==> src/rtl/register_file_pkg.sv <==
// Shared widths, register indices and data types for the CPU register file.
// Build option REGISTER_FILE_BYPASS_EN enables same-cycle write-through on the read ports.
package register_file_pkg;

    localparam int DEFAULT_DATA_W = 16;
    localparam int DEFAULT_ADDR_W = 4;
    localparam int NUM_REGS       = 2 ** DEFAULT_ADDR_W;
    localparam int R0_IDX         = 0;

    typedef logic [DEFAULT_DATA_W-1:0] data_t;
    typedef logic [DEFAULT_ADDR_W-1:0] addr_t;

endpackage

==> src/rtl/register_file_rd_port.sv <==
// One combinational read port: selects a stored register and, when REGISTER_FILE_BYPASS_EN
// is defined, forwards the data being written in the current cycle.
module register_file_rd_port
    import register_file_pkg::*;
#(
    parameter int DATA_W = DEFAULT_DATA_W,
    parameter int ADDR_W = DEFAULT_ADDR_W
) (
    input  logic [DATA_W-1:0] regs [2**ADDR_W],
    input  logic [ADDR_W-1:0] rr,
    input  logic              we,
    input  logic [ADDR_W-1:0] wa,
    input  logic [DATA_W-1:0] wd1,
    input  logic [DATA_W-1:0] wd0,
    output logic [DATA_W-1:0] rd
);

    localparam logic [ADDR_W-1:0] R0_ADDR = ADDR_W'(R0_IDX);

`ifdef REGISTER_FILE_BYPASS_EN
    // The addressed write beats the R0 side-write, matching the collision rule on the store.
    always_comb begin
        rd = regs[rr];
        if (we) begin
            if (rr == wa) begin
                rd = wd1;
            end else if (rr == R0_ADDR) begin
                rd = wd0;
            end
        end
    end
`else
    logic unused_bypass;
    assign unused_bypass = &{1'b0, we, wa, wd1, wd0, R0_ADDR};

    always_comb begin
        rd = regs[rr];
    end
`endif

endmodule

==> src/rtl/register_file.sv <==
// 16x16 register file: two addressed read ports, a fixed R0 read port, and a dual-result write
// (WD1 to register[WA], WD0 to R0). REGISTER_FILE_BYPASS_EN adds same-cycle forwarding.
module register_file
    import register_file_pkg::*;
#(
    parameter int DATA_W = DEFAULT_DATA_W,
    parameter int ADDR_W = DEFAULT_ADDR_W
) (
    input  logic              clk,
    input  logic              rst,
    input  logic              regWrite,
    input  logic [ADDR_W-1:0] WA,
    input  logic [DATA_W-1:0] WD1,
    input  logic [DATA_W-1:0] WD0,
    input  logic [ADDR_W-1:0] RR1,
    input  logic [ADDR_W-1:0] RR2,
    output logic [DATA_W-1:0] RD0,
    output logic [DATA_W-1:0] RD1,
    output logic [DATA_W-1:0] RD2
);

    localparam int                NREGS   = 2 ** ADDR_W;
    localparam logic [ADDR_W-1:0] R0_ADDR = ADDR_W'(R0_IDX);

    logic [DATA_W-1:0] regs [NREGS];
    logic              fwd_en;

    // Forwarding is only meaningful when the edge will actually commit the write.
    assign fwd_en = regWrite & rst;

    // The WA write is issued last so that WA==0 lets WD1 override the WD0 side-write.
    always_ff @(posedge clk or negedge rst) begin
        if (!rst) begin
            for (int i = 0; i < NREGS; i++) begin
                regs[i] <= '0;
            end
        end else if (regWrite) begin
            regs[R0_ADDR] <= WD0;
            regs[WA]      <= WD1;
        end
    end

    register_file_rd_port #(
        .DATA_W(DATA_W),
        .ADDR_W(ADDR_W)
    ) u_rd1 (
        .regs(regs),
        .rr  (RR1),
        .we  (fwd_en),
        .wa  (WA),
        .wd1 (WD1),
        .wd0 (WD0),
        .rd  (RD1)
    );

    register_file_rd_port #(
        .DATA_W(DATA_W),
        .ADDR_W(ADDR_W)
    ) u_rd2 (
        .regs(regs),
        .rr  (RR2),
        .we  (fwd_en),
        .wa  (WA),
        .wd1 (WD1),
        .wd0 (WD0),
        .rd  (RD2)
    );

`ifdef REGISTER_FILE_BYPASS_EN
    always_comb begin
        RD0 = regs[R0_ADDR];
        if (fwd_en) begin
            RD0 = (WA == R0_ADDR) ? WD1 : WD0;
        end
    end
`else
    always_comb begin
        RD0 = regs[R0_ADDR];
    end
`endif

endmodule

==> config.mk <==
export PLATFORM = ihp-sg13g2
export DESIGN_NAME = register_file
export DESIGN_NICKNAME = d
export VERILOG_FILES = /design/src/rtl/register_file_pkg.sv /design/src/rtl/register_file_rd_port.sv /design/src/rtl/register_file.sv
export SDC_FILE = /design/constraint.sdc
export NUM_CORES = 1
export LEC_CHECK = 0
export BUFFER_PORTS_ARGS = -buffer_cell sg13g2_buf_2
export CAP_MARGIN = 20
export CELL_PAD_IN_SITES_DETAIL_PLACEMENT = 1
export CELL_PAD_IN_SITES_GLOBAL_PLACEMENT = 1
export CORE_AREA = 24 24 294 297
export CTS_CLUSTER_SIZE = 4
export DETAILED_ROUTE_END_ITERATION = 10
export DIE_AREA = 0 0 318 321
export HOLD_SLACK_MARGIN = 0.15
export PLACE_DENSITY_LB_ADDON = 0.1
export SYNTH_ARGS = -nofsm -noshare
export SYNTH_HDL_FRONTEND = slang
export SYNTH_SLANG_ARGS = --single-unit
==> constraint.sdc <==
create_clock -name clk -period 1.3 [get_ports clk]
set_input_delay 0.13 -clock clk [delete_from_list [all_inputs] [get_ports clk]]
set_output_delay 0.13 -clock clk [all_outputs]
set_load 0.005 [all_outputs]
==> summary.md <==
| Metric | Value |
|---|---|
| Outcome | `finished with violations` |
| Failing checks | `fanout limit, setup timing` |
| TritonCTS clock tree | `done` |
| Full die area | `a little over 0.1 mm2` |
| Peak VDD IR | `0.0107 V` |
| Critical Path Start Type | `flop` |
| Clock Sinks | `256` |
| Post-DRT Antenna Nets | `0` |
| Min Hold Slack | `0.204 ns` |
| Clock Latency Late Sink | `a little under 0.4 ns` |
| Vias in the first global route | `10300` |
| Routability Congestion | `0.517` |
| Place WS | `-0.0293 ns` |
| Max Fanout on Critical Path | `2` |
| Root buffer cell | `buf_8` |
| Worst Skew | `0 ns` |
| Worst Setup EP | `RD1[6]` |
| Sequential area share after synthesis | `49.7%` |
| Combinational family with the most area after synthesis | `multiplexers` |
| Tap Count | `0` |
| Final non-filler cell total | `1240` |
| WL final | `roughly 65000 um` |
| Post-synthesis compound-gate area fraction | `2.75%` |
| Finished Core Util | `roughly 44%` |
| Total iterations of the first detailed-routing run | `5` |
| Power Total | `0.0299 W` |
| Synth cell types | `24` |
| Via density | `7.36` |
| WS Path Type | `reg -> out` |
| RR Endpoint | `RD0[6]` |
| DR WL/cell | `52.8 um` |
| Most frequent cells in the layout | `mux2_1, dfrbpq_1, buf_2, mux4_1, buf_1` |
| GRT Metal4 Usage | `0%` |
| Area of the core | `0.0724 mm2` |
| Max frequency | `764 MHz` |
| Port bufs | `94` |
| HP Class | `in -> reg` |
| Synthesized instance count | `916` |
| Final setup margin | `-0.00891 ns` |
| Clock Tree Buf Depth | `3` |
| Leak pwr | `2770 nW` |
| Clock-pin slew on the worst setup and hold paths | `0.02 ns` |
| Largest net degree at the start of global routing | `17` |
| Syn Nets | `963` |
| Max_slew headroom | `83.8%` |
| Register bit total from synthesis | `256` |
| IO Pins | `95` |
| Dpl hpwl | `48400 um` |
| GRT busiest layer | `Metal2` |
| Ys Warns | `1` |
| Worst reg-to-reg path cell count | `3` |
| Data arrival time of the worst path | `1.18 ns` |
| First-pass GRT wire length | `92600 um` |
| Chip height | `321 um` |
| Mux share of post-synthesis cell area | `38.9%` |
| Pins Over Slew Limit | `0` |
| Slew @ Worst Pin | `0.406 ns` |
| Hold Violations, Final | `0` |
| GR Layer Usage Metal2 | `20.1%` |
| Post-synthesis xor/xnor area fraction | `0%` |
| Die width | `about 320 um` |
| Drt initial violations | `356` |
| Placed cell count | `1095` |
| RR Startpoint | `RD0[6]` |
| Via count | `9131` |
| Num rows | `71` |
| Final layout net count | `1289` |
| Area Overhead vs Synth | `26.2%` |
| Initial antenna violation count | `0` |
| Commonest non-fill, non-tap cell in the layout | `mux2_1` |
| Max-Cap Viols | `0` |
| N_diodes | `0` |
| Min cycle time layout | `roughly 1.3 ns` |
| Fin crit share | `101%` |
| CTS Buf Count | `81` |
| Crit. End Element | `primary output` |
| R2R Setup Slk | `roughly 0.7 ns` |
| Setup crit start | `regs[166]` |
| Power per cell area | `940 mW/mm2` |
| Metal3 usage | `13.8%` |
| H-tree lvl count | `4` |
| Post-synthesis simple-gate area fraction | `2.21%` |
| Syn Area/Cell | `27.5 um2` |
| Mapped cell area | `between 0.02 and 0.03 mm2` |
| Starting Density | `34.9%` |
| All-layer global routing usage | `8.34%` |
| Share of cells above drive strength 1 | `34.2%` |
| # setup viols final | `1` |
| Filler cell count | `4274` |
| Crit path required time | `roughly 1.2 ns` |
| DRC violations left | `0` |
| GRT overflow | `0` |
| Max-fanout violation count | `1` |
| RSZ-0062 raised after global routing | `true` |
==> synthesized netlist by cell type (all sizes together) <==
| cell | instances | area share (%) |
|---|---|---|
| inv | 1 | 0.022 |
| nand4 | 2 | 0.086 |
| nand2b | 4 | 0.17 |
| nor2b | 5 | 0.18 |
| nor3 | 6 | 0.27 |
| nand2 | 34 | 0.98 |
| nor4 | 1 | 0.043 |
| mux2 | 272 | 20 |
| a22oi | 64 | 2.8 |
| mux4 | 128 | 19 |
| buf | 129 | 6.4 |
| nor2 | 9 | 0.27 |
| nand3 | 1 | 0.036 |
| dfrbpq | 256 | 50 |
| and2 | 2 | 0.072 |
| nand3b | 2 | 0.10 |
==> layer usage <==
metal   wire [um]  vias up
Metal1          -     4523
Metal2      35000     4542
Metal3      29900       59
Metal4        466        7
Metal5        116        -
==> state kept, by name (all words and copies together) (netlist names) <==
signal	flops
regs	240
RD0	16
==> worst min path at each step <==
stage / end / cells past startpoint / start / slack [ns]
6_report: regs[82] / 5 / WA[1] / 0.20
3_3_place_gp: regs[158] / 1 / regs[158] / 0.32
2_1_floorplan: RD0[0] / 0 / rst / 0.23
5_1_grt: regs[22] / 4 / WA[1] / 0.20
3_5_place_dp: regs[86] / 1 / regs[86] / 0.32
4_1_cts: regs[82] / 5 / WA[1] / 0.17
==> report_power, final <==
part | internal (W) | switching (W) | total [W]
registers | 0.0130 | 0.000906 | 0.0139
clock network | 0.00896 | 0.00331 | 0.0123
logic | 0.00239 | 0.00133 | 0.00372
total | 0.0244 | 0.00554 | 0.0299
==> through the flow <==
step / setup TNS [ns] / cell area (um2)
floorplan: 0 / 25200
global placement: -0.453 / 27100
detailed placement: -0.242 / 27100
CTS: -0.0951 / 31500
global route: -0.765 / 31900
finish: -0.00891 / 31900
==> final cells by class <==
cell class	count	area (um2)	area share, %
clock buffer	81	3650	11.5
sequential	256	12700	39.9
multi-input combinational	530	11100	35.0
timing repair buffer	372	4350	13.7
inverter	1	5.44	0.0171
==> timing repair <==
| item | in CTS | in global routing |
|---|---|---|
| endpoints found under the hold margin | 198 | 0 |
| endpoints found under the setup margin | 17 | 34 |
| cloned | 0 | 0 |
| gates resized for setup | 38 | 78 |
| setup buffers | 9 | 17 |
| pin swaps | 13 | 40 |
| hold buffers | 38 | 0 |
==> cells by family (layout without fill, tap and decap cells) <==
logic type / Yosys count / after routing
muxes: 400 / 400
DFF: 256 / 256
buffers and inverters: 130 / 454
and+or+nand+nor: 66 / 66
AOI/OAI and AO/OA: 64 / 64
==> critical path, stage by stage (launching register included) <==
cell and delay [ns]:
dfrbpq_2 0.19, mux4_1 0.21, a22oi_1 0.13, nand2_2 0.09, buf_8 0.09, buf_8 0.07
(Power assumes the default switching activity.)
